Note: the PDK is modified. The flow below ran on IHP SG13G2 with a modified .lib file, in which the cells' delays, pin capacitances and power were randomly rescaled. The results are therefore not those of the original IHP SG13G2. The other PDK files (.lef, .gds, wire RC) are unchanged.

`src/rtl/fetch_queue_unit_if.sv`:
```
// fetch_queue_unit_if
//   Groups the buses of the instruction-fetch front end:
//     - instruction memory request/response (imem_req, imem_addr, imem_rdata)
//     - redirect from execute (redirect_valid, redirect_target)
//     - decode-side valid/ready handshake (out_valid, out_ready, out_instr,
//       out_pc, out_pc4)
//   modport master : the fetch unit side
//   modport slave  : the environment side (memory, execute, decode)
interface fetch_queue_unit_if #(
  parameter int unsigned XLEN = 32
);
  logic            imem_req;
  logic [XLEN-1:0] imem_addr;
  logic [XLEN-1:0] imem_rdata;
  logic            redirect_valid;
  logic [XLEN-1:0] redirect_target;
  logic            out_valid;
  logic            out_ready;
  logic [XLEN-1:0] out_instr;
  logic [XLEN-1:0] out_pc;
  logic [XLEN-1:0] out_pc4;

  modport master (
    output imem_req, imem_addr, out_valid, out_instr, out_pc, out_pc4,
    input  imem_rdata, redirect_valid, redirect_target, out_ready
  );

  modport slave (
    input  imem_req, imem_addr, out_valid, out_instr, out_pc, out_pc4,
    output imem_rdata, redirect_valid, redirect_target, out_ready
  );
endinterface

```
`src/rtl/fetch_queue_unit.sv`:
```
// fetch_queue_unit
//   Instruction-fetch front end: holds the fetch PC, issues requests to a
//   synchronous instruction memory (1-cycle read latency), buffers returned
//   instructions in a QDEPTH-entry prefetch queue and presents them to decode
//   with a valid/ready handshake. A redirect from execute flushes all
//   wrong-path state and restarts fetch at the target.
//
// Parameters
//   XLEN     : PC / address / instruction width
//   QDEPTH   : prefetch queue entries (power of two, >= 2)
//   RESET_PC : first byte address fetched after reset
//
// Ports
//   clk         : clock, rising edge
//   reset       : synchronous, active-low
//   bus         : fetch_queue_unit_if.master (imem, redirect, decode buses)
//   fetch_fault : (FETCH_ALIGN_CHECK_EN only) misaligned redirect seen
//   fault_addr  : (FETCH_ALIGN_CHECK_EN only) offending redirect target
//
// Optional feature macro: FETCH_ALIGN_CHECK_EN
//   Defined   : a redirect with target[1:0] != 0 flushes and parks the unit in
//               FAULT until reset.
//   Undefined : target[1:0] is ignored (forced to 00).
module fetch_queue_unit #(
  parameter int unsigned     XLEN     = 32,
  parameter int unsigned     QDEPTH   = 4,
  parameter logic [XLEN-1:0] RESET_PC = '0
) (
  input  logic                clk,
  input  logic                reset,
  fetch_queue_unit_if.master  bus
`ifdef FETCH_ALIGN_CHECK_EN
  ,
  output logic                fetch_fault,
  output logic [XLEN-1:0]     fault_addr
`endif
);

  localparam int unsigned PW = $clog2(QDEPTH);
  localparam int unsigned CW = $clog2(QDEPTH) + 1;
  localparam logic [CW:0] QDEPTH_W = (CW+1)'(QDEPTH);
  localparam logic [XLEN-1:0] ALIGN_MASK = ~XLEN'(3);

  typedef enum logic [1:0] {
    ST_BOOT,
    ST_FETCH,
    ST_FAULT
  } state_t;

  state_t state, state_next;

  logic [XLEN-1:0] fetch_pc;
  logic            inflight;
  logic [XLEN-1:0] inflight_pc;
  logic [PW-1:0]   rd_ptr, wr_ptr;
  logic [CW-1:0]   count;

  logic [XLEN-1:0] q_instr [QDEPTH];
  logic [XLEN-1:0] q_pc    [QDEPTH];

  logic            issue;
  logic            head_valid;
  logic            deq;
  logic            enq;
  logic            flush;
  logic [CW:0]     credit;
  logic [XLEN-1:0] target_aligned;

  assign target_aligned = bus.redirect_target & ALIGN_MASK;

`ifdef FETCH_ALIGN_CHECK_EN
  logic            misaligned;
  logic            fault_entry;
  logic [XLEN-1:0] fault_addr_q;

  assign misaligned  = bus.redirect_target[1:0] != 2'b00;
  assign fault_entry = (state != ST_FAULT) && (state_next == ST_FAULT);
`endif

  // Next state and per-cycle control. Redirect has top priority: it blocks
  // issue, discards the arriving response and hides the head from decode so
  // that a handshake in the redirect cycle is not a dequeue.
  always_comb begin
    state_next = state;
    issue      = 1'b0;
    head_valid = 1'b0;
    deq        = 1'b0;
    enq        = 1'b0;
    flush      = 1'b0;
    credit     = {1'b0, count} + (CW+1)'(inflight);
    unique case (state)
      ST_BOOT: begin
        state_next = ST_FETCH;
        flush      = bus.redirect_valid;
`ifdef FETCH_ALIGN_CHECK_EN
        if (bus.redirect_valid && misaligned) state_next = ST_FAULT;
`endif
      end
      ST_FETCH: begin
        flush      = bus.redirect_valid;
        head_valid = (count != '0) && !bus.redirect_valid;
        deq        = head_valid && bus.out_ready;
        // Credit counts queued entries plus the response still in flight,
        // less the entry leaving this cycle, so the queue can never overflow.
        issue      = !bus.redirect_valid &&
                     ((credit - (CW+1)'(deq)) < QDEPTH_W);
        enq        = inflight && !bus.redirect_valid;
`ifdef FETCH_ALIGN_CHECK_EN
        if (bus.redirect_valid && misaligned) state_next = ST_FAULT;
`endif
      end
      default: begin
        state_next = state;
      end
    endcase
  end

  always_ff @(posedge clk) begin
    if (!reset) begin
      state       <= ST_BOOT;
      fetch_pc    <= RESET_PC & ALIGN_MASK;
      inflight    <= 1'b0;
      inflight_pc <= '0;
      rd_ptr      <= '0;
      wr_ptr      <= '0;
      count       <= '0;
    end else begin
      state    <= state_next;
      inflight <= issue;
      if (issue) inflight_pc <= fetch_pc;
      if (flush) begin
        rd_ptr   <= '0;
        wr_ptr   <= '0;
        count    <= '0;
        fetch_pc <= target_aligned;
      end else begin
        if (issue) fetch_pc <= fetch_pc + XLEN'(4);
        if (enq)   wr_ptr   <= wr_ptr + PW'(1);
        if (deq)   rd_ptr   <= rd_ptr + PW'(1);
        count <= count + CW'(enq) - CW'(deq);
      end
    end
  end

  // Queue storage carries no reset; only entries below count are ever read
  // as valid.
  always_ff @(posedge clk) begin
    if (reset && enq) begin
      q_instr[wr_ptr] <= bus.imem_rdata;
      q_pc[wr_ptr]    <= inflight_pc;
    end
  end

`ifdef FETCH_ALIGN_CHECK_EN
  always_ff @(posedge clk) begin
    if (!reset) begin
      fault_addr_q <= '0;
    end else if (fault_entry) begin
      fault_addr_q <= bus.redirect_target;
    end
  end

  always_comb begin
    fetch_fault = reset && (state == ST_FAULT);
    fault_addr  = reset ? fault_addr_q : '0;
  end
`endif

  // Every output is forced to zero while reset is held low, regardless of
  // the state registers still holding pre-reset values in that cycle.
  always_comb begin
    bus.imem_req  = reset && issue;
    bus.imem_addr = reset ? fetch_pc : '0;
    bus.out_valid = reset && head_valid;
    bus.out_instr = reset ? q_instr[rd_ptr] : '0;
    bus.out_pc    = reset ? q_pc[rd_ptr] : '0;
    bus.out_pc4   = reset ? (q_pc[rd_ptr] + XLEN'(4)) : '0;
  end

endmodule

```
`src/flat_wrapper.sv`:
```
// flat-port wrapper written by rule: the top's interface ports become plain ports
module fetch_queue_unit_flat 
#(
  parameter int unsigned     XLEN     = 32,
  parameter int unsigned     QDEPTH   = 4,
  parameter logic [XLEN-1:0] RESET_PC = '0
)
  (clk, reset, bus_imem_req, bus_imem_addr, bus_out_valid, bus_out_instr, bus_out_pc, bus_out_pc4, bus_imem_rdata, bus_redirect_valid, bus_redirect_target, bus_out_ready);
  fetch_queue_unit_if #(.XLEN(XLEN)) bus_i ();
  input  logic clk;
  input  logic reset;
  output wire logic [$bits(bus_i.imem_req)-1:0] bus_imem_req;
  output wire logic [$bits(bus_i.imem_addr)-1:0] bus_imem_addr;
  output wire logic [$bits(bus_i.out_valid)-1:0] bus_out_valid;
  output wire logic [$bits(bus_i.out_instr)-1:0] bus_out_instr;
  output wire logic [$bits(bus_i.out_pc)-1:0] bus_out_pc;
  output wire logic [$bits(bus_i.out_pc4)-1:0] bus_out_pc4;
  input wire logic [$bits(bus_i.imem_rdata)-1:0] bus_imem_rdata;
  input wire logic [$bits(bus_i.redirect_valid)-1:0] bus_redirect_valid;
  input wire logic [$bits(bus_i.redirect_target)-1:0] bus_redirect_target;
  input wire logic [$bits(bus_i.out_ready)-1:0] bus_out_ready;
  assign bus_imem_req = bus_i.imem_req;
  assign bus_imem_addr = bus_i.imem_addr;
  assign bus_out_valid = bus_i.out_valid;
  assign bus_out_instr = bus_i.out_instr;
  assign bus_out_pc = bus_i.out_pc;
  assign bus_out_pc4 = bus_i.out_pc4;
  assign bus_i.imem_rdata = bus_imem_rdata;
  assign bus_i.redirect_valid = bus_redirect_valid;
  assign bus_i.redirect_target = bus_redirect_target;
  assign bus_i.out_ready = bus_out_ready;
  fetch_queue_unit #(.XLEN(XLEN), .QDEPTH(QDEPTH), .RESET_PC(RESET_PC)) u_core (.clk(clk), .reset(reset), .bus(bus_i));
endmodule
```
`config.mk`:
```
export PLATFORM = ihp-sg13g2
export DESIGN_NAME = fetch_queue_unit_flat
export DESIGN_NICKNAME = d
export VERILOG_FILES = /design/src/rtl/fetch_queue_unit_if.sv /design/src/rtl/fetch_queue_unit.sv /design/src/flat_wrapper.sv
export SDC_FILE = /design/constraint.sdc
export NUM_CORES = 1
export LEC_CHECK = 0
export CAP_MARGIN = 15
export CORE_ASPECT_RATIO = 1.1
export CORE_MARGIN = 17
export CORE_UTILIZATION = 64
export CTS_BUF_LIST = sg13g2_buf_2
export CTS_CLUSTER_SIZE = 4
export DETAILED_ROUTE_END_ITERATION = 6
export DONT_BUFFER_PORTS = 1
export LIB_FILES = /design/modified/sg13g2_stdcell_typ_1p20V_25C.lib
export PLACE_DENSITY = 0.81
export SLEW_MARGIN = 20
export SYNTH_ARGS = -nofsm -noshare
export SYNTH_HDL_FRONTEND = slang
export SYNTH_SLANG_ARGS = --single-unit
export TNS_END_PERCENT = 20
```
`constraint.sdc`:
```
create_clock -name clk -period 2.3 [get_ports clk]
set_input_delay 0.115 -clock clk [delete_from_list [all_inputs] [get_ports clk]]
set_output_delay 0.115 -clock clk [all_outputs]
set_load 0.01 [all_outputs]
```
`ihp-sg13g2_excerpts/config.mk`:
```
# Excerpt of ihp-sg13g2/config.mk
# The design's config.mk overrides what is set with ?=.
export DONT_USE_CELLS += \
sg13g2_lgcp_1 \
sg13g2_sighold \
sg13g2_slgcp_1 \
sg13g2_dfrbp_2
export CORE_MARGIN ?= 17.5
export PLACE_DENSITY ?= 0.65
export MIN_ROUTING_LAYER    ?= Metal2
export MAX_ROUTING_LAYER    ?= Metal5
```
`ihp-sg13g2_excerpts/tech.lef`:
```
# Excerpt of ihp-sg13g2/lef/sg13g2_tech.lef
LAYER Metal1
  TYPE ROUTING ;
  DIRECTION HORIZONTAL ;
  PITCH 0.42 ;
  WIDTH 0.16 ;
END Metal1
LAYER Metal2
  TYPE ROUTING ;
  DIRECTION VERTICAL ;
  PITCH 0.48 ;
  WIDTH 0.20 ;
END Metal2
LAYER Metal3
  TYPE ROUTING ;
  DIRECTION HORIZONTAL ;
  PITCH 0.42 ;
  WIDTH 0.20 ;
END Metal3
LAYER Metal4
  TYPE ROUTING ;
  DIRECTION VERTICAL ;
  PITCH 0.48 ;
  WIDTH 0.20 ;
END Metal4
LAYER Metal5
  TYPE ROUTING ;
  DIRECTION HORIZONTAL ;
  PITCH 0.42 ;
  WIDTH 0.20 ;
END Metal5
# Excerpt of ihp-sg13g2/lef/sg13g2_stdcell.lef
SITE CoreSite
  CLASS CORE ;
  SIZE 0.48 BY 3.78 ;
END CoreSite
```
`ihp-sg13g2_excerpts/setRC.tcl`:
```
# Excerpt of ihp-sg13g2/setRC.tcl
# kohm/um and pF/um, for estimates until the routed wires are extracted.
set_layer_rc -layer Metal2 -resistance 2.53519E-03 -capacitance 1.69121E-04
set_layer_rc -layer Metal3 -resistance 1.54329E-03 -capacitance 1.82832E-04
set_layer_rc -layer Metal4 -resistance 6.31424E-04 -capacitance 1.66454E-04
set_layer_rc -layer Metal5 -resistance 6.84051E-04 -capacitance 8.57431E-05
set_wire_rc -signal -resistance 2.07259E-03 -capacitance 1.73072E-04
set_wire_rc -clock -resistance 2.48603E-03 -capacitance 1.44812E-04
```
`ihp-sg13g2_excerpts/modified/cells.lib`:
```
/* modified .lib (not the original values) */
/* Excerpt of the modified library that the flow read. Cells: for some kinds of gate, the type with
   the most total area after synthesis of the first run. Some cells of the worst setup path after
   synthesis of the first run are included. Some of that path's arcs have their delay table, with
   only the index points near the path's slews and loads. Where several tables fit an arc's edges,
   the slowest sets its delay; tables that set no delay on this path are left out. The other tables
   are samples, cut to their first index points. Everything else is left out. */
/* /design/modified/sg13g2_stdcell_typ_1p20V_25C.lib (modified) */
library (sg13g2_stdcell_typ_1p20V_25C) {
  delay_model : table_lookup;
  capacitive_load_unit (1,pf);
  leakage_power_unit : "1pW";
  time_unit : "1ns";
  voltage_unit : "1V";
  nom_voltage : 1.2;
  power_lut_template (POWER_7x7ds1) {
    variable_1 : input_transition_time;
    variable_2 : total_output_net_capacitance;
  }
  lu_table_template (TIMING_DELAY_7x7ds1) {
    variable_1 : input_net_transition;
    variable_2 : total_output_net_capacitance;
  }
  power_lut_template (passive_POWER_7x1ds1) {
    variable_1 : input_transition_time;
  }
  cell (sg13g2_a21oi_1) {
    area : 9.072;
    cell_leakage_power : 103.029;
    pin (Y) {
      direction : "output";
      function : "!((A1*A2)+B1)";
      timing () {
        related_pin : "A1";
        timing_sense : negative_unate;
        timing_type : combinational;
        cell_rise (TIMING_DELAY_7x7ds1) {
          index_1 ("0.0186, 0.0966, 0.174");
          index_2 ("0.001, 0.0234");
          values ( \
            "0.0525394, 0.200147", \
            "0.0813655, 0.236501", \
            "0.097145, 0.267066" \
          );
        }
      }
    }
    pin (A1) {
      direction : "input";
      capacitance : 0.00295364;
    }
    pin (A2) {
      direction : "input";
      capacitance : 0.0029885;
    }
    pin (B1) {
      direction : "input";
      capacitance : 0.00282072;
    }
  }
  cell (sg13g2_and2_1) {
    area : 9.072;
    cell_leakage_power : 196.782;
    pin (X) {
      direction : "output";
      function : "(A*B)";
      internal_power () {
        related_pin : "B";
        rise_power (POWER_7x7ds1) {
          index_1 ("0.0186, 0.0966, 0.174");
          index_2 ("0.001, 0.0234");
          values ( \
            "0.00476777, 0.00501333", \
            "0.00461735, 0.00483717", \
            "0.00458995, 0.00477319" \
          );
        }
      }
    }
    pin (A) {
      direction : "input";
      capacitance : 0.00246628;
    }
    pin (B) {
      direction : "input";
      capacitance : 0.00246004;
    }
  }
  cell (sg13g2_and4_1) {
    area : 14.5152;
    pin (X) {
      direction : "output";
      function : "(A*B*C*D)";
      timing () {
        related_pin : "C";
        timing_sense : positive_unate;
        timing_type : combinational;
        cell_rise (TIMING_DELAY_7x7ds1) {
          index_1 ("0.0966, 0.174");
          index_2 ("0.001, 0.0234");
          values ( \
            "0.206621, 0.311836", \
            "0.233807, 0.340468" \
          );
        }
      }
    }
    pin (A) {
      direction : "input";
      capacitance : 0.00229868;
    }
    pin (B) {
      direction : "input";
      capacitance : 0.00242092;
    }
    pin (C) {
      direction : "input";
      capacitance : 0.00241645;
    }
    pin (D) {
      direction : "input";
      capacitance : 0.00242418;
    }
  }
  cell (sg13g2_buf_1) {
    area : 7.2576;
    cell_leakage_power : 129.071;
    pin (X) {
      direction : "output";
      function : "A";
    }
    pin (A) {
      direction : "input";
      capacitance : 0.00282924;
    }
  }
  cell (sg13g2_buf_16) {
    area : 45.36;
    pin (X) {
      direction : "output";
      function : "A";
      timing () {
        related_pin : "A";
        timing_sense : positive_unate;
        timing_type : combinational;
        cell_fall (TIMING_DELAY_7x7ds1) {
          index_1 ("0.0186, 0.0966");
          index_2 ("0.001, 0.3744");
          values ( \
            "0.0681727, 0.139925", \
            "0.10817, 0.181319" \
          );
        }
      }
    }
    pin (A) {
      direction : "input";
      capacitance : 0.0213124;
    }
  }
  cell (sg13g2_dfrbpq_1) {
    area : 48.9888;
    cell_leakage_power : 500.306;
    pin (Q) {
      direction : "output";
      function : "IQ";
      timing () {
        related_pin : "CLK";
        timing_sense : non_unate;
        timing_type : rising_edge;
        cell_fall (TIMING_DELAY_7x7ds1) {
          index_1 ("0.0186, 0.0966, 0.174");
          index_2 ("0.001, 0.0234");
          values ( \
            "0.180513, 0.244668", \
            "0.224516, 0.288818", \
            "0.254097, 0.318365" \
          );
        }
      }
    }
    pin (CLK) {
      direction : "input";
      capacitance : 0.00326822;
      internal_power () {
        rise_power (passive_POWER_7x1ds1) {
          index_1 ("0.0186, 0.0966");
          values ( \
            "0.00817463, 0.00788877" \
          );
        }
      }
    }
    pin (D) {
      direction : "input";
      capacitance : 0.00167515;
    }
    pin (RESET_B) {
      direction : "input";
      capacitance : 0.00600226;
    }
    ff (IQ,IQN) {
      clear : "RESET_B'";
      clocked_on : "CLK";
      next_state : "D";
    }
  }
  cell (sg13g2_inv_1) {
    area : 5.4432;
    cell_leakage_power : 88.8345;
    pin (Y) {
      direction : "output";
      function : "!(A)";
      timing () {
        related_pin : "A";
        timing_sense : negative_unate;
        timing_type : combinational;
        cell_rise (TIMING_DELAY_7x7ds1) {
          index_1 ("0.0186, 0.0966, 0.174");
          index_2 ("0.001, 0.0234, 0.039");
          values ( \
            "0.0359882, 0.14857, 0.22424", \
            "0.0697084, 0.222913, 0.301598", \
            "0.0865538, 0.281803, 0.369665" \
          );
        }
      }
    }
    pin (A) {
      direction : "input";
      capacitance : 0.00346961;
    }
  }
  cell (sg13g2_mux2_1) {
    area : 18.144;
    cell_leakage_power : 305.46;
    pin (X) {
      direction : "output";
      function : "(!S*A0)+(S*A1)";
      internal_power () {
        related_pin : "S";
        rise_power (POWER_7x7ds1) {
          index_1 ("0.0186, 0.0966, 0.174");
          index_2 ("0.001, 0.0234");
          values ( \
            "0.00599067, 0.00624186", \
            "0.00593038, 0.00616884", \
            "0.00590979, 0.00610152" \
          );
        }
      }
    }
    pin (A0) {
      direction : "input";
      capacitance : 0.00372594;
    }
    pin (A1) {
      direction : "input";
      capacitance : 0.00386538;
    }
    pin (S) {
      direction : "input";
      capacitance : 0.00676742;
    }
  }
  cell (sg13g2_mux4_1) {
    area : 38.1024;
    pin (X) {
      direction : "output";
      function : "(A0*(!S0*!S1))+(A1*(S0*!S1))+(A2*(!S0*S1))+(A3*(S0*S1))";
      timing () {
        related_pin : "S0";
        timing_sense : negative_unate;
        timing_type : combinational;
        when : "(A2 * !A3 * S1)";
        cell_rise (TIMING_DELAY_7x7ds1) {
          index_1 ("0.0186, 0.0966, 0.174");
          index_2 ("0.001, 0.0234");
          values ( \
            "0.203904, 0.297426", \
            "0.247173, 0.341074", \
            "0.276355, 0.369777" \
          );
        }
      }
    }
    pin (A0) {
      direction : "input";
      capacitance : 0.00372842;
    }
    pin (A1) {
      direction : "input";
      capacitance : 0.00369805;
    }
    pin (A2) {
      direction : "input";
      capacitance : 0.00372661;
    }
    pin (A3) {
      direction : "input";
      capacitance : 0.00380937;
    }
    pin (S0) {
      direction : "input";
      capacitance : 0.0110534;
    }
    pin (S1) {
      direction : "input";
      capacitance : 0.00672419;
    }
  }
  cell (sg13g2_nand2_1) {
    area : 7.2576;
    cell_leakage_power : 79.6207;
    pin (Y) {
      direction : "output";
      function : "!(A*B)";
    }
    pin (A) {
      direction : "input";
      capacitance : 0.0031168;
    }
    pin (B) {
      direction : "input";
      capacitance : 0.00321637;
    }
  }
  cell (sg13g2_nand4_1) {
    area : 10.8864;
    pin (Y) {
      direction : "output";
      function : "!(A*B*C*D)";
      timing () {
        related_pin : "B";
        timing_sense : negative_unate;
        timing_type : combinational;
        cell_fall (TIMING_DELAY_7x7ds1) {
          index_1 ("0.0186, 0.0966, 0.174");
          index_2 ("0.001, 0.0234");
          values ( \
            "0.0783455, 0.274118", \
            "0.106815, 0.309348", \
            "0.12709, 0.342755" \
          );
        }
      }
    }
    pin (A) {
      direction : "input";
      capacitance : 0.00310071;
    }
    pin (B) {
      direction : "input";
      capacitance : 0.00325117;
    }
    pin (C) {
      direction : "input";
      capacitance : 0.0032714;
    }
    pin (D) {
      direction : "input";
      capacitance : 0.00323929;
    }
  }
  cell (sg13g2_nor2_1) {
    area : 7.2576;
    cell_leakage_power : 125.214;
    pin (Y) {
      direction : "output";
      function : "!(A+B)";
      timing () {
        related_pin : "B";
        timing_sense : negative_unate;
        timing_type : combinational;
        cell_rise (TIMING_DELAY_7x7ds1) {
          index_1 ("0.0186, 0.0966, 0.174");
          index_2 ("0.001, 0.0234");
          values ( \
            "0.067343, 0.31898", \
            "0.110805, 0.386057", \
            "0.134281, 0.449253" \
          );
        }
      }
    }
    pin (A) {
      direction : "input";
      capacitance : 0.00331434;
    }
    pin (B) {
      direction : "input";
      capacitance : 0.00318178;
    }
  }
  cell (sg13g2_o21ai_1) {
    area : 9.072;
    cell_leakage_power : 207.69;
    pin (Y) {
      direction : "output";
      function : "!((A1+A2)*B1)";
      timing () {
        related_pin : "A1";
        timing_sense : negative_unate;
        timing_type : combinational;
        cell_rise (TIMING_DELAY_7x7ds1) {
          index_1 ("0.0186, 0.0966");
          index_2 ("0.001, 0.0234");
          values ( \
            "0.0862255, 0.288479", \
            "0.122999, 0.330281" \
          );
        }
      }
    }
    pin (A1) {
      direction : "input";
      capacitance : 0.00364127;
    }
    pin (A2) {
      direction : "input";
      capacitance : 0.00360785;
    }
    pin (B1) {
      direction : "input";
      capacitance : 0.0034664;
    }
  }
  cell (sg13g2_or4_1) {
    area : 14.5152;
    cell_leakage_power : 196.092;
    pin (X) {
      direction : "output";
      function : "(A+B+C+D)";
      timing () {
        related_pin : "A";
        timing_sense : positive_unate;
        timing_type : combinational;
        cell_rise (TIMING_DELAY_7x7ds1) {
          index_1 ("0.0186, 0.0966, 0.174");
          index_2 ("0.001, 0.0234");
          values ( \
            "0.0763315, 0.155026", \
            "0.125012, 0.203533", \
            "0.158651, 0.238568" \
          );
        }
      }
    }
    pin (A) {
      direction : "input";
      capacitance : 0.00253609;
    }
    pin (B) {
      direction : "input";
      capacitance : 0.00244721;
    }
    pin (C) {
      direction : "input";
      capacitance : 0.0024151;
    }
    pin (D) {
      direction : "input";
      capacitance : 0.00233464;
    }
  }
  cell (sg13g2_tiehi) {
    area : 7.2576;
    cell_leakage_power : 94.0671;
    pin (L_HI) {
      direction : "output";
      function : "1";
    }
  }
  cell (sg13g2_xnor2_1) {
    area : 14.5152;
    cell_leakage_power : 188.924;
    pin (Y) {
      direction : "output";
      function : "!(A^B)";
      timing () {
        related_pin : "B";
        timing_sense : non_unate;
        timing_type : combinational;
        cell_fall (TIMING_DELAY_7x7ds1) {
          index_1 ("0.174, 0.3294, 0.6408");
          index_2 ("0.001, 0.0234");
          values ( \
            "0.0883223, 0.216963", \
            "0.109924, 0.271391", \
            "0.135248, 0.355777" \
          );
        }
      }
    }
    pin (A) {
      direction : "input";
      capacitance : 0.00730833;
    }
    pin (B) {
      direction : "input";
      capacitance : 0.0066148;
    }
  }
}
```
The following results are with the modified .lib, not the original.
* After elaboration in Yosys (flattened, before gate mapping)
Memories as Yosys holds them, arrays and structs flattened. A register that Yosys moved wholly into a read port is not among the register bits.
Index checks and enable logic that the tools add are counted.
** Operators by class
- $add $sub $neg :: 8
- Order comparisons :: 1
- Muxes and demuxes :: 17
- Bitwise gates (word level) :: 1
- Reductions and logical operators :: 13
** Operator list (count)
- 2-to-1 mux 32 bit :: 6
- adder 32 x 3 -> 32 bit (second input constant) :: 2
- 2-to-1 mux 2 bit :: 4
- logical AND 1 bit :: 7
- 2-to-1 mux 1 bit :: 7
- adder 2 x 1 -> 2 bit (second input constant) :: 2
- adder 3 x 1 -> 4 bit :: 1
- less-than comparator 4 x 3 -> 1 bit (second input constant) :: 1
- OR reduction 2 bit :: 2
- subtractor 4 x 1 -> 4 bit :: 1
- adder 3 x 1 -> 3 bit :: 1
- nonzero test 3 bit :: 1
- subtractor 3 x 1 -> 3 bit :: 1
- zero test 2 bit :: 1
- nonzero test 2 bit :: 1
- zero test 1 bit :: 1
- inverter 1 bit :: 1
** Storage, ports and cells
- Register bits :: 73
- Bits in writable memories :: 256
- Input bits :: 68
- Memories kept :: 2
** Memory list
- u_core.q_instr :: depth 4, bits a word 32, rd ports 1, clocked after Yosys merged registers in 1, wr ports 1, line fetch_queue_unit.sv:58 : logic [XLEN-1:0] q_instr [QDEPTH];
- u_core.q_pc :: depth 4, bits a word 32, rd ports 1, clocked after Yosys merged registers in 1, wr ports 1, line fetch_queue_unit.sv:59 : logic [XLEN-1:0] q_pc [QDEPTH];

* Logic depth before layout (Yosys ltp)
Gate-level depths: netlist of the first run.
- Word-level depth :: 9
- Mapped depth :: 10
- Mapped depth without buffers :: 6

* Worst setup path before layout of the first run
Ideal clock, no wire load.
- Path kind :: reg-to-output
- Start point :: register (tool-made name)
- End point :: output port bus_out_pc4[28]
- Data arrival time :: 1969 ps
- Required time :: 2185 ps
- Path slack :: 216 ps
- Stages on the path, launching flop included :: 11
- Cells stage by stage :: dfrbpq_1 > buf_16 > buf_16 > mux4_1 > and4_1 > nand4_1 > buf_2 > buf_4 > nor4_1 > xnor2_1 > nor2_1
** RTL lines
- end: declaration :: line flat_wrapper.sv:17 : output wire logic [$bits(bus_i.out_pc4)-1:0] bus_out_pc4;

* Cells and area after synthesis of the first run, for the excerpt's cell types
** Cells by type
- dfrbpq_1 :: count 319, area 15627.4 um^2
- mux2_1 :: count 253, area 4590.4 um^2
- mux4_1 :: count 62, area 2362.3 um^2
- and2_1 :: count 86, area 780.2 um^2
- nand2_1 :: count 83, area 602.4 um^2
- a21oi_1 :: count 63, area 571.5 um^2
- nor2_1 :: count 72, area 522.5 um^2
- buf_1 :: count 68, area 493.5 um^2
- xnor2_1 :: count 25, area 362.9 um^2
- o21ai_1 :: count 23, area 208.7 um^2
- nand4_1 :: count 15, area 163.3 um^2
- inv_1 :: count 23, area 125.2 um^2
- buf_16 :: count 2, area 90.7 um^2
- and4_1 :: count 6, area 87.1 um^2
- or4_1 :: count 3, area 43.5 um^2
- tiehi :: count 1, area 7.3 um^2
- other types (19) :: count 183, area 2022.1 um^2
- total :: count 1287, area 28661.2 um^2

* Cell delays on the worst setup path before layout of the first run
Ideal clock, no wire load.
** Launch
- Path kind :: reg-to-output
- Launch clock arrival :: 0.0000 ns
** Arc by arc
- dfrbpq_1 :: timing arc CLK -> Q, edge in and out rise -> fall, input slew 0.0000 ns, load 0.0210 pF, cell delay 0.2271 ns
- buf_16 :: timing arc A -> X, edge in and out fall -> fall, input slew 0.0839 ns, load 0.0851 pF, cell delay 0.1181 ns
- buf_16 :: timing arc A -> X, edge in and out fall -> fall, input slew 0.0363 ns, load 0.0893 pF, cell delay 0.0943 ns
- mux4_1 :: timing arc S0 -> X, edge in and out fall -> rise, input slew 0.0356 ns, load 0.0167 pF, cell delay 0.2789 ns
- and4_1 :: timing arc C -> X, edge in and out rise -> rise, input slew 0.1013 ns, load 0.0034 pF, cell delay 0.2194 ns
- nand4_1 :: timing arc B -> Y, edge in and out rise -> fall, input slew 0.0515 ns, load 0.0032 pF, cell delay 0.1100 ns
- buf_2 :: timing arc A -> X, edge in and out fall -> fall, input slew 0.0883 ns, load 0.0174 pF, cell delay 0.1251 ns
- buf_4 :: timing arc A -> X, edge in and out fall -> fall, input slew 0.0446 ns, load 0.0322 pF, cell delay 0.1044 ns
- nor4_1 :: timing arc A -> Y, edge in and out fall -> rise, input slew 0.0430 ns, load 0.0066 pF, cell delay 0.3630 ns
- xnor2_1 :: timing arc B -> Y, edge in and out rise -> fall, input slew 0.3353 ns, load 0.0031 pF, cell delay 0.1257 ns
- nor2_1 :: timing arc B -> Y, edge in and out fall -> rise, input slew 0.0693 ns, load 0.0100 pF, cell delay 0.2029 ns
** At the end point
- Data arrival time :: 1.9688 ns
- Required time :: 2.1850 ns
- Path slack :: 0.2162 ns

The following results are with the modified .lib, not the original.
==> results of run 1 <==
==> cell usage in the layout (no fill, tap or decap), drive strengths merged, types with 7 or more instances in the layout <==
| master | instances |
|---|---|
| xor2 | 12 |
| nor2b | 14 |
| buf | 339 |
| nor2 | 72 |
| and3 | 10 |
| tiehi | 319 |
| inv | 24 |
| nand4 | 15 |
| a21oi | 63 |
| mux4 | 62 |
| o21ai | 23 |
| nand2 | 84 |
| nor4 | 17 |
| mux2 | 253 |
| nand2b | 7 |
| xnor2 | 25 |
| nor3 | 29 |
| nand3 | 16 |
| and2 | 86 |
| dlygate4sd3 | 69 |
| dfrbpq | 319 |
| a22oi | 24 |
==> final cells by class <==
type                            count  area (um2)  area share
Tie cell                          325        2360      0.0680
Clock inverter                      1        5.44    0.000157
Clock buffer                       97         880      0.0254
Sequential cell                   319       15600       0.451
Multi-Input combinational cell    834       12100       0.350
Timing Repair Buffer              311        3510       0.101
Inverter                           23         134     0.00387
==> synth_stat cells, drive strengths merged <==
master and instances:
mux2 253, xor2 12, nor4 17, inv 23
tielo 1, nand3b 4, and4 6, xnor2 25
o21ai 23, dfrbpq 319, nor2b 14, a21oi 63
buf 109, nand3 16, and3 10, tiehi 1
a22oi 24, nand4 15, mux4 62, and2 86
nand2 84, or4 3, nor2 72, a21o 2
or2 4, nor3 29, a221oi 3, nand2b 7
==> worst max-delay path by stage <==
stage / slack (ns) / cells after the start / endpoint / startpoint
after floorplan: 0.22 / 10 / bus_out_pc4[28] / flop
after global routing: -0.74 / 10 / bus_out_pc4[30] / flop
after CTS: -0.48 / 10 / bus_out_pc4[30] / flop
final: -0.54 / 10 / bus_out_pc4[30] / flop
after detailed placement: -0.09 / 10 / bus_out_pc4[28] / flop
after global placement: -0.02 / 10 / bus_out_pc4[27] / flop
==> critical path: stages, from the launching register on <==
cell	delay (ns)
sg13g2_dfrbpq_2	0.30
sg13g2_buf_8	0.13
sg13g2_mux4_1	0.26
sg13g2_and4_2	0.32
sg13g2_nand4_1	0.16
sg13g2_buf_2	0.16
sg13g2_nor4_2	0.30
sg13g2_buf_2	0.17
sg13g2_nand3b_1	0.12
sg13g2_a21oi_2	0.10
sg13g2_buf_2	0.12
==> metal layers <==
layer   vias to the layer above  global-route usage
Metal3                      332               0.192
Metal1                     5787                   -
Metal5                        -                   0
Metal4                        6             0.00221
Metal2                     5237               0.282
==> stage by stage <==
stage / setup slack [ns] / util / power [mW]
after floorplan: 0.216 / - / 6.15
after global placement: -0.0151 / 0.722 / 6.24
after detailed placement: -0.0859 / 0.722 / 6.25
after CTS: -0.483 / 0.772 / 8.11
after global routing: -0.743 / 0.786 / 8.45
final: -0.536 / 0.786 / 8.15
==> sequential cells by signal (all words and copies together) (netlist names), named ones only <==
register	cells
u_core.fetch_pc	30
u_core.q_instr	128
u_core.inflight_pc	30
u_core.inflight	1
u_core.state	1
u_core.wr_ptr	2
u_core.q_pc	120
u_core.count	3
u_core.rd_ptr	2
==> cell families (layout without fill, tap and decap cells) <==
| family | count (synthesis) | in the layout | share of synthesized area |
|---|---|---|---|
| other | 2 | 325 | 0.000506 |
| buffers and inverters | 132 | 432 | 0.0392 |
| xor gates and xnor gates | 37 | 37 | 0.0187 |
| DFF | 319 | 319 | 0.545 |
| AOI/OAI and AO/OA | 115 | 115 | 0.0387 |
| muxes | 315 | 315 | 0.243 |
| and+or+nand+nor | 367 | 367 | 0.115 |
==> power groups by stage <==
stage | Combinational, mW | Sequential, mW | Clock (mW)
6_report | 0.499 | 5.76 | 1.89
2_1_floorplan | 0.332 | 5.82 | 0
3_3_place_gp | 0.395 | 5.85 | 0
5_1_grt | 0.555 | 5.76 | 2.14
4_1_cts | 0.477 | 5.75 | 1.88
3_5_place_dp | 0.402 | 5.85 | 0
==> timing repair <==
item | in CTS | in global routing
setup endpoints to repair | 61 | 105
endpoints found under the hold margin | 167 | 0
pin swaps | 16 | 27
resized for setup | 33 | 73
hold buffers | 69 | 0
setup buffers | 9 | 34
==> results.txt, run 1 <==
* Outcome: finished with violations
- Failing checks: max-fanout violations, negative setup slack
- In the global route stage, overall resource usage came out at 0.117.
- Pin placement for this block handled 198 I/O pins.
- Summed over all nets, the half-perimeter wirelength after detailed placement is 40100 um.
* Number of instances in the placed design: 1693
- Setup crit start kind: flop
- Sw Ratio: 0.228
- Post-layout nets: 1979
* Crit share post-route: 1.23
- TritonCTS clock tree: done
- Max-fanout violation count: 1
* Share of the yosys chip area belonging to registers: 0.545
- Relative to the synthesized area, the layout overhead comes to 20.9%.
- The pre-antenna-repair detailed-routing pass consisted of 5 iterations.
* Post-route minimum period: 2.84 ns
- The worst register-to-register path begins at u_core.fetch_pc[10].
* Max-cap violations: 0
- Maximum VDD drop: 3720 uV
- Of the cells placed in the final design, the portion with a size suffix greater than 1 is 0.145.
- Once placement finished, the instance area stood at 31800 um2.
- Largest fanout of any net on the critical path: 6
- In this run the deepest clock path goes through 3 buffers.
- Fin Clk Skew: 0.0563 ns
- Hold violation count in the final report: 0
- The worst pin sits at a relative slew slack of 0.757.
- Post-route worst setup slack: -0.536 ns
- Synthesized flop and latch total: 319
* Detailed Route Iter0 Violations: 660
* Row Count: 58
* Inserted Clock Buffers: 97
- Counting distinct cell types in the post-synthesis netlist gives 35.
- The share of total power dissipated in the clock network is 0.232.
- The max-slew violation count came to 0.
- After clock tree synthesis, the clock-pin slew on the worst setup and hold paths is 0.07 ns.
- Final antenna diode count: 0
- Tap cell count: 0
- Counting the fill cells in the layout gives 1656.
* Crit path capture type: output pin
- For this configuration, the core starts out at a cell density of 0.650.
* Routed Metal3 length: 24900 um
- Cell Count, Final, Fillers Out: 1910
- Reg2reg end: u_core.fetch_pc[27]
- In the final timing run, aggregate negative setup slack is -8.92 ns.
- Clock sink count: 319
* Die Span X: 236 um
- Routed length on Metal4: 1740 um
* Min-Delay Endpoint: u_core.count[0]
* Area of the mapped netlist: 28700 um2
* Combinational share of power: 0.061
- Unrepaired setup endpoints after global routing: yes
- The root buffer cell chosen for the clock tree is sg13g2_buf_2.
- In this run the register-to-register setup slack is -0.07 ns.
- Routability-driven placement finished with a final weighted congestion of 0.531.
- WP data required: 2.18 ns
- The biggest area contributor in the post-synthesis netlist is sg13g2_dfrbpq_1.
* Maximum frequency from static timing analysis: 0.353 GHz
- The number of antenna violations at the first check in global routing was 1.
- A synthesized cell averages 22.3 um2.
* Topmost layer with routed signal wires: Metal5
* Core Box Area: 44100 um2
- The later pin in the worst-skew pair is clocked with a latency of 0.59 ns.
* Worst hold path type: in -> reg
- In this run the power density over the cells is 235 nW/um2.
* Metal2 WL: 28800 um
- Summed over all nets, the switching power comes to 1.86 mW.
- Leftover overflow at the end of global routing: 0
* Total die area: 60300 um2
* Post-route antenna net violation count: 0
- Ranked by total cell area, the synthesized netlist is headed by sg13g2_dfrbpq_1 55%, sg13g2_mux2_1 16%, sg13g2_mux4_1 8.2%, sg13g2_and2_1 2.7%, sg13g2_nand2_1 2.1%.
- Design internal power: 6.29 mW
- The number of global-route vias before repair was 11.8k.
* Remaining DRCs: 0
- Chip Height: 256 um
- Maximum number of pins on one net before global-route repair: 81
- Category of the critical setup timing path: reg -> out
- Hold is met by 0.0543 ns.
- The worst hold path begins at bus_out_ready.
* Port-buffer cells: 0
* Relative contribution of sequential cells to total power: 0.706
- The first global-routing pass estimated 83900 um of wire.
* Cells after synthesis: 1287
- Total detailed-routing wirelength: 55400 um
* Via count: 11.4k
- Of the post-synthesis cell area, the dominant cell type holds 0.545.
- WP data arrival: 2.72 ns
- Routed length per instance: 29.0 um
- Number of warnings printed during yosys synthesis: 1
- The worst register-to-register path has a depth of 6.
- Leak: 1120 nW
* Number of stages on the worst hold path: 5
- Total setup violations reported at the end of the flow: 29
- Finished layout cell area: 34700 um2
* Actual slew at the worst max-slew pin: 0.610 ns
- Detailed-route vias per instance: 5.95
- Maximum level of the CTS H-tree: 4
Note: power is estimated with default switching activity, not from simulation.
==> inputs of run 2 (changes only) <==
Settings changed: ABC_AREA from default to 1, SKIP_CTS_REPAIR_TIMING from default to 1.
The following results are with the modified .lib, not the original.
==> run 2 against run 1 <==
The run still ends with max-fanout violations, negative setup slack unresolved. Clock skew is 0.0070 ns lower. Power rose by 2.7%. Clock power hardly changed. Die area is 0.35% higher. Flip-flop and latch count did not move. Sequential power grew 0.9%. Area after synthesis rose by 0.41%. Critical path type unchanged.
==> results.txt, run 2 <==
* Outcome: finished with violations
* Failing checks: max-fanout violations, negative setup slack
* Register-to-register setup slack: -1.04 ns (-0.97 ns)
- Initial antenna violation count: 1 (unchanged)
- The required time reported for the critical path endpoint is 2.18 ns (about the same).
- The area share of and/or/nand/nor cells after synthesis came to 0.172 (+0.0570).
* Fin Clk Skew: 0.0492 ns (-0.00704 ns)
- The number of cell rows was 58 (unchanged).
- Yosys attributes the largest share of cell area to sg13g2_dfrbpq_1 54%, sg13g2_o21ai_1 11%, sg13g2_nand2_1 9.3%, sg13g2_a21oi_1 6.3%, sg13g2_inv_1 3.7%.
- Clock transition time at the flip-flop clock pins of the worst setup and hold paths: 0.07 ns (about the same)
- The height of the die is 256 um (+0.17%).
* HPWL after detailed placement: 44400 um (+11%)
- Maximum VDD drop: 7650 uV (+110%)
* Biggest regs: u_core.q_instr (128), u_core.q_pc (120)
- The antenna cell count was 0 (unchanged).
- The area share of the leading cell type in the synthesized netlist came to 0.543 (-0.00218).
- Biggest register: u_core.q_instr
- The violation count after the first detailed-routing iteration is 882 (+34%).
- Maximum number of pins on one net before global-route repair: 106 (+31%)
- Leading area contributor after synthesis: sg13g2_dfrbpq_1
- The count of cells along the worst hold path came to 5 (unchanged).
* Max-fanout violation count: 3 (+2)
- The average size of a mapped cell is 15.0 um2 (-33%).
* Synthesized flop and latch total: 319 (unchanged)
- Remaining DRCs: 0 (unchanged)
- The area fraction in compound gates after synthesis was 0.197 (+0.158).
- Setup repair after global routing could not meet its margin everywhere.
- The worst-case setup slack after placement came to -0.948 ns (-0.862 ns).
- Via count: 15.1k (+33%)
- The clock sink count was 319 (unchanged).
- The xor/xnor share of the synthesized area is 0.00605 (-0.0127).
- Routed length per instance: 22.8 um (-21%)
* Share of the yosys chip area belonging to registers: 0.543 (-0.00218)
- In the layout the commonest cells are 360 x sg13g2_nand2_1, 359 x sg13g2_o21ai_1, 319 x sg13g2_tiehi, 314 x sg13g2_dfrbpq_1, 290 x sg13g2_buf_1.
* Dominant synthesized flop cell: sg13g2_dfrbpq_1
* Number of iterations in the first detailed-routing pass: 5 (unchanged)
- Initial Utilization: 0.651 (+0.00108)
- Number of instances in the placed design: 2450 (+45%)
- The total CTS buffers was 97 (unchanged).
- The non-filler instance count after layout came to 2634 (+38%).
* Post-route minimum period: 3.98 ns (+1.14 ns)
* Total setup violations reported at the end of the flow: 316 (+990%)
* Actual slew at the worst max-slew pin: 0.907 ns (+0.297 ns)
- Area of the mapped netlist: 28800 um2 (+0.41%)
* TritonCTS clock tree: done
* Via count of the first global-routing pass: 14.1k (+20%)
* Worst hold path type: in -> reg
* Routability congestion estimate: 0.563 (+5.9%)
- The number of input and output port buffers inserted was 0 (unchanged).
- All-Layer GR Usage: 0.122 (+0.00498)
- The vias per cell was 5.75 (-3.4%).
- The number of well taps came to 0 (unchanged).
- Number of flip-flops in the largest register: 128 (unchanged)
- The final-report hold violation count is 0 (unchanged).
- The fraction of final layout cells sized beyond drive strength 1 was 0.0972 (-0.0478).
* Leading cell types by count after synthesis: 367 x sg13g2_nand2_1, 359 x sg13g2_o21ai_1, 319 x sg13g2_dfrbpq_1
- Setup crit start kind: flop
* Min-Delay Endpoint: u_core.q_pc[1][13]
* Power density relative to cell area: 238 nW/um2 (+1.4%)
* Max-cap violations: 0 (unchanged)
- Relative slew slack: 0.638 (-0.119)
- The share of synthesized area spent on multiplexers is 0.00189 (-0.241).
- The area enclosed by the die boundary came to 60600 um2 (+0.35%).
* Post-route antenna net violation count: 0 (unchanged)
- The highest net fanout along the worst path came to 7 (+1).
- The number of fill cells in the layout is 1858 (+12%).
- The leakage power was 1030 nW (-7.4%).
* Depth of the most critical reg-to-reg path: 21 (+15)
* Die Span X: 236 um (+0.17%)
* Number of warnings printed during yosys synthesis: 1 (unchanged)
- Area overhead of the layout relative to synthesis: 22.0%
* Root buffer cell: sg13g2_buf_2
- Number of I/O pins: 198 (unchanged)
- Number of max-slew violations in the final report: 0 (unchanged)
- The area of the core region was 44200 um2 (+0.24%).
- The worst setup path is captured at an output pin.
- Reg2reg end: u_core.fetch_pc[31]
* Crit share post-route: 1.73 (+0.495)
* Most numerous cell in the Yosys netlist: sg13g2_nand2_1
- The worst-case setup margin in the final layout is -1.68 ns (-1.14 ns).
- The worst register-to-register path begins at u_core.fetch_pc[4].
- The number of nets in the final layout was 2703 (+37%).
- Number of buffers between clock root and the deepest sink: 3 (unchanged)
* Hold Startpoint: reset
- The global-route wire length before repair is 90500 um (+7.9%).
* Cells after synthesis: 1919 (+49%)
* Most common cell after layout, fill and taps aside: sg13g2_nand2_1
- After synthesis, the largest family of logic cells by area is compound AO/OA/AOI/OAI gates.
- Post-Route Hold Slack: 0.0620 ns (+0.00768 ns)
* WP data arrival: 3.86 ns (+1.14 ns)
- The aggregate routed wire length was 60100 um (+8.4%).
- The remaining global-route overflow was 0 (unchanged).
- Maximum level of the CTS H-tree: 4 (unchanged)
- Count of unique library cells instantiated by Yosys: 34 (-2.9%)
- Category of the critical setup timing path: reg -> out
- The clock latency reported for the late side of the worst-skew pair came to 0.59 ns (about the same).
* Maximum frequency from static timing analysis: 0.252 GHz (-29%)
## run 2: cell families (layout without fill, tap and decap cells)
kind of cell           after synthesis  in the layout
AO/OA/AOI/OAI                      612            612
XOR/XNOR                            12             12
buffers and inverters              356            748
flip-flops                         319            319
multiplexers                         3              3
other                                2            325
AND/OR/NAND/NOR                    615            615
## run 2: layer usage
layer | wire length, um | vias to the layer above | global-route usage
Metal4 | 3510 | 10 | 0.00241
Metal5 | 43 | - | 0
Metal2 | 31300 | 6834 | 0.305
Metal3 | 25300 | 642 | 0.192
Metal1 | - | 7656 | -
## run 2: metrics by stage
stage / util / instance area [um2] / power [mW] / TNS, ns
after floorplan: - / 31100 / 6.31 / -16.44
after global placement: 0.739 / 32700 / 6.46 / -18.23
after detailed placement: 0.740 / 32700 / 6.48 / -23.81
after CTS: 0.760 / 33600 / 8.26 / -55.67
after global routing: 0.794 / 35100 / 8.68 / -157.09
final: 0.794 / 35100 / 8.37 / -79.08
## run 2: cell type report
cell class	instances	area, um2	area share
multi-input combinational	1242	11000	0.313
timing repair buffer	443	4050	0.115
inverter	207	1190	0.0340
clock inverter	1	5.44	0.000155
sequential	319	15600	0.445
clock buffer	97	880	0.0251
tie	325	2360	0.0672
## run 2: where the power goes
| part | switching [mW] | total, mW | internal [mW] |
|---|---|---|---|
| clock | 1.45 | 1.89 | 0.437 |
| sequential | 0.0862 | 5.81 | 5.72 |
| combinational | 0.479 | 0.673 | 0.193 |
## run 2: worst max-delay path: stages, from the launching register on
cell and delay (ns):
sg13g2_dfrbpq_2 0.29, sg13g2_inv_4 0.12, sg13g2_nand2_1 0.09, sg13g2_a22oi_1 0.16, sg13g2_and2_1 0.19, sg13g2_nand2_1 0.11, sg13g2_inv_2 0.08, sg13g2_nand3_1 0.17
sg13g2_nor2b_2 0.17, sg13g2_nand4_1 0.20, sg13g2_a21oi_2 0.18, sg13g2_nand4_1 0.23, sg13g2_a21oi_2 0.16, sg13g2_buf_2 0.13, sg13g2_nand4_1 0.13, sg13g2_a21oi_2 0.14
sg13g2_nand4_1 0.14, sg13g2_buf_2 0.14, sg13g2_nor2b_2 0.15, sg13g2_nand4_1 0.21, sg13g2_nand2_2 0.10
## run 2: how the worst max path moves through the flow
stage | from | endpoint | cells past startpoint
final | flop | bus_out_pc4[31] | 20
after global routing | flop | bus_out_pc4[31] | 20
after CTS | flop | bus_out_pc4[22] | 20
after detailed placement | flop | bus_out_pc4[22] | 20
after global placement | flop | bus_out_pc4[22] | 22
after floorplan | u_core.fetch_pc[3] | u_core.fetch_pc[29] | 23
==> inputs of run 3 (changes only) <==
Settings changed: CORE_UTILIZATION 64 to 30, PLACE_DENSITY 0.81 to 0.42.
The following results are with the modified .lib, not the original.
==> run 3 against run 2 <==
The flow still finishes with violations (max-fanout violations, negative setup slack). Register-to-register slack improved by 0.14 ns. Power rose by 3.7%. Core utilization fell by 40 points. Clock power rose by 13%. Global-route usage fell by 4.9 points. Final area rose by 5.4%. Sequential share of layout area fell by 2.3 points. Clock skew fell by 0.0086 ns. Die area rose by 95%. Non-clock buffer count rose by 73. Maximum frequency rose by 2.4%. Combinational power rose by 9.8%.
==> results.txt, run 3 (synthesis results as in run 2) <==
- Depth of the most critical reg-to-reg path: 24 (+14%)
* HPWL after detailed placement: 50900 um (+15%)
* Inserted Clock Buffers: 98 (+1.0%)
- Register-to-register setup slack: -0.90 ns (+0.14 ns)
- Total power: 8.68 mW (+3.7%)
* Root buffer cell: sg13g2_buf_2
- Via count of the first global-routing pass: 14.7k (+4.1%)
- The worst hold path begins at bus_imem_rdata[0].
- Most frequent cells in the layout: 359 x sg13g2_o21ai_1, 350 x sg13g2_nand2_1, 319 x sg13g2_tiehi, 315 x sg13g2_dfrbpq_1, 252 x sg13g2_buf_1
- The worst register-to-register path ends at u_core.fetch_pc[29].
* Combinational share of power: 0.085 (+0.005)
- The number of input and output port buffers inserted came to 0 (unchanged).
- Final antenna diode count: 0 (unchanged)
* Leak: 5850 nW (+470%)
- Reg2Reg Launch Point: u_core.fetch_pc[3]
* Row Count: 85 (+47%)
* Unrepaired setup endpoints after global routing: yes
- The violation count after the first detailed-routing iteration was 505 (-43%).
- Total setup violations reported at the end of the flow: 224 (-29%)
- The clock sink count is 319 (unchanged).
- The fraction of final layout cells sized beyond drive strength 1 is 0.130 (+0.0327).
- The clock latency reported for the late side of the worst-skew pair came to 0.75 ns (+0.16 ns).
- The time the final worst path needs with I/O delays and setup came to 3.88 ns (-0.0937 ns).
- TritonCTS clock tree: done
* Maximum frequency from static timing analysis: 0.258 GHz (+2.4%)
- Actual slew at the worst max-slew pin: 0.663 ns (-0.244 ns)
* Clock transition time at the flip-flop clock pins of the worst setup and hold paths: 0.07 ns (about the same)
- Leftover overflow at the end of global routing: 0 (unchanged)
- The flip-flop count of the largest register after layout was 128 (unchanged).
- Total detailed-routing wirelength: 68000 um (+13%)
* Number of iterations in the first detailed-routing pass: 4 (-1)
- The max-slew violation count is 0 (unchanged).
- The remaining antenna violation count after routing came to 0 (unchanged).
- The power density over cell area is 234 nW/um2 (-1.6%).
- The library cell used most frequently in the layout, excluding fill and tap cells, is sg13g2_o21ai_1.
- Outcome: finished with violations
* Core Box Area: 94700 um2 (+110%)
* Maximum number of pins on one net before global-route repair: 106 (unchanged)
* Sw Ratio: 0.255 (+0.0138)
- In the final layout, the registers with the most flip-flops are u_core.q_instr (128), u_core.q_pc (120).
- Number of buffers between clock root and the deepest sink: 3 (unchanged)
* Area overhead of the layout relative to synthesis: 28.6%
- STA classifies the critical path endpoint as an output pin.
* Routed length per instance: 25.0 um (+9.4%)
- The required time reported for the critical path endpoint was 2.18 ns (about the same).
* Failing checks: max-fanout violations, negative setup slack
* Maximum VDD drop: 3130 uV (-59%)
* Clock group share of total power: 0.247 (+0.021)
- Post-layout nets: 2777 (+2.7%)
- The total negative setup slack was -53.72 ns (+25.36 ns).
* Number of I/O pins: 198 (unchanged)
* Relative slew slack: 0.736 (+0.0974)
- End-of-flow core utilization: 0.391 (-0.404)
- The internal power is 6.46 mW (+1.7%).
- The initial core utilization came to 0.304 (-0.347).
* Switching power: 2.21 mW (+9.6%)
- Total die area: 118000 um2 (+95%)
- The number of max-cap violations is 0 (unchanged).
- The global-route wire length before repair is 100000 um (+11%).
- The number of well taps came to 0 (unchanged).
- The number of max-fanout violations in the final report was 3 (unchanged).
* Hold violation count in the final report: 0 (unchanged)
- Biggest register: u_core.q_instr
- Maximum level of the CTS H-tree: 4 (unchanged)
- The horizontal extent of the die is 329 um (+39%).
- Chip Height: 359 um (+40%)
- Remaining DRCs: 0 (unchanged)
- Pre-CTS worst setup slack: -1.15 ns (-0.203 ns)
* Fin Clk Skew: 0.0406 ns (-0.00861 ns)
- Largest fanout of any net on the critical path: 7 (unchanged)
* All-Layer GR Usage: 0.0735 (-0.0485)
* Setup crit start kind: flop
- The worst-case setup margin in the final layout came to -1.58 ns (+0.0937 ns).
- The data arrival time of the critical path is 3.77 ns (-0.09 ns).
* Crit share post-route: 1.69 (-0.0407)
* Worst hold path type: in -> reg
* Category of the critical setup timing path: reg -> out
- Detailed-route vias per instance: 5.26 (-8.5%)
- Via count: 14.3k (-5.3%)
- The count of cells along the worst hold path is 3 (-2).
- Min-Delay Endpoint: u_core.q_instr[3][0]
- The global placer's final weighted congestion was 0.542 (-3.7%).
- The sequential group share of total power is 0.668 (-0.026).
* Initial antenna violation count: 1 (unchanged)
-- run 3: cell types whose count changed in the layout (fill, tap and decap cells not counted), sizes merged --
cell / change
buf: +27
dlygate4sd3: +62
inv: +3
-- run 3: worst max path at each step --
stage                                      to  slack (ns)  cells after the start          startpoint
after floorplan           u_core.fetch_pc[29]       -1.03                     23  u_core.fetch_pc[3]
after global placement        bus_out_pc4[22]       -1.03                     23                flop
after detailed placement      bus_out_pc4[22]       -1.15                     23                flop
after CTS                     bus_out_pc4[22]       -2.01                     23                flop
after global routing          bus_out_pc4[30]       -2.13                     20                flop
final                         bus_out_pc4[25]       -1.58                     21                flop
-- run 3: power by group through the flow --
stage               registers, mW  logic [mW]  clock network, mW
floorplan                    5.87       0.437                  0
global placement             5.90       0.621                  0
detailed placement           5.90       0.621                  0
CTS                          5.79       0.626               2.20
global route                 5.80       0.849               2.49
finish                       5.80       0.739               2.14
-- run 3: critical path: stages, from the launching register on --
cell and delay [ns]:
sg13g2_dfrbpq_2 0.28, sg13g2_inv_4 0.11, sg13g2_nand2_1 0.07, sg13g2_a22oi_1 0.13, sg13g2_and2_1 0.18, sg13g2_nand2_2 0.06, sg13g2_inv_2 0.06, sg13g2_nand3_1 0.14
sg13g2_nor2b_2 0.16, sg13g2_nand4_1 0.20, sg13g2_a21oi_2 0.14, sg13g2_nand4_1 0.13, sg13g2_buf_2 0.13, sg13g2_a21oi_2 0.12, sg13g2_nand4_1 0.19, sg13g2_a21oi_2 0.16
sg13g2_and2_2 0.20, sg13g2_nand2_2 0.07, sg13g2_buf_4 0.10, sg13g2_a21oi_2 0.06, sg13g2_nor2b_2 0.21, sg13g2_buf_2 0.12
-- run 3: through the flow --
step,area (um2),instances,hold slack [ns]
5_1_grt,37000,2726,-0.000766
4_1_cts,34100,2586,-0.550
3_5_place_dp,33100,2469,0.268
6_report,37000,2726,0.106
2_1_floorplan,31100,2242,0.243
3_3_place_gp,33100,2469,0.235
-- run 3: cell type report --
type | instances | area (um2)
timing repair buffer | 516 | 5650
clock buffer | 113 | 1030
sequential | 319 | 15600
clock inverter | 4 | 23.6
inverter | 207 | 1210
tie | 325 | 2360
fill | 6130 | 57700
multi-input combinational | 1242 | 11100
-- run 3: layer usage --
| layer | global-route usage | share of wire | vias up | routed length, um |
|---|---|---|---|---|
| Metal1 | - | - | 7817 | - |
| Metal2 | 0.154 | 0.48 | 6453 | 32400 |
| Metal3 | 0.141 | 0.52 | 70 | 35300 |
| Metal4 | 0 | 0.0049 | 4 | 331 |
| Metal5 | 0 | 0.00040 | - | 27 |
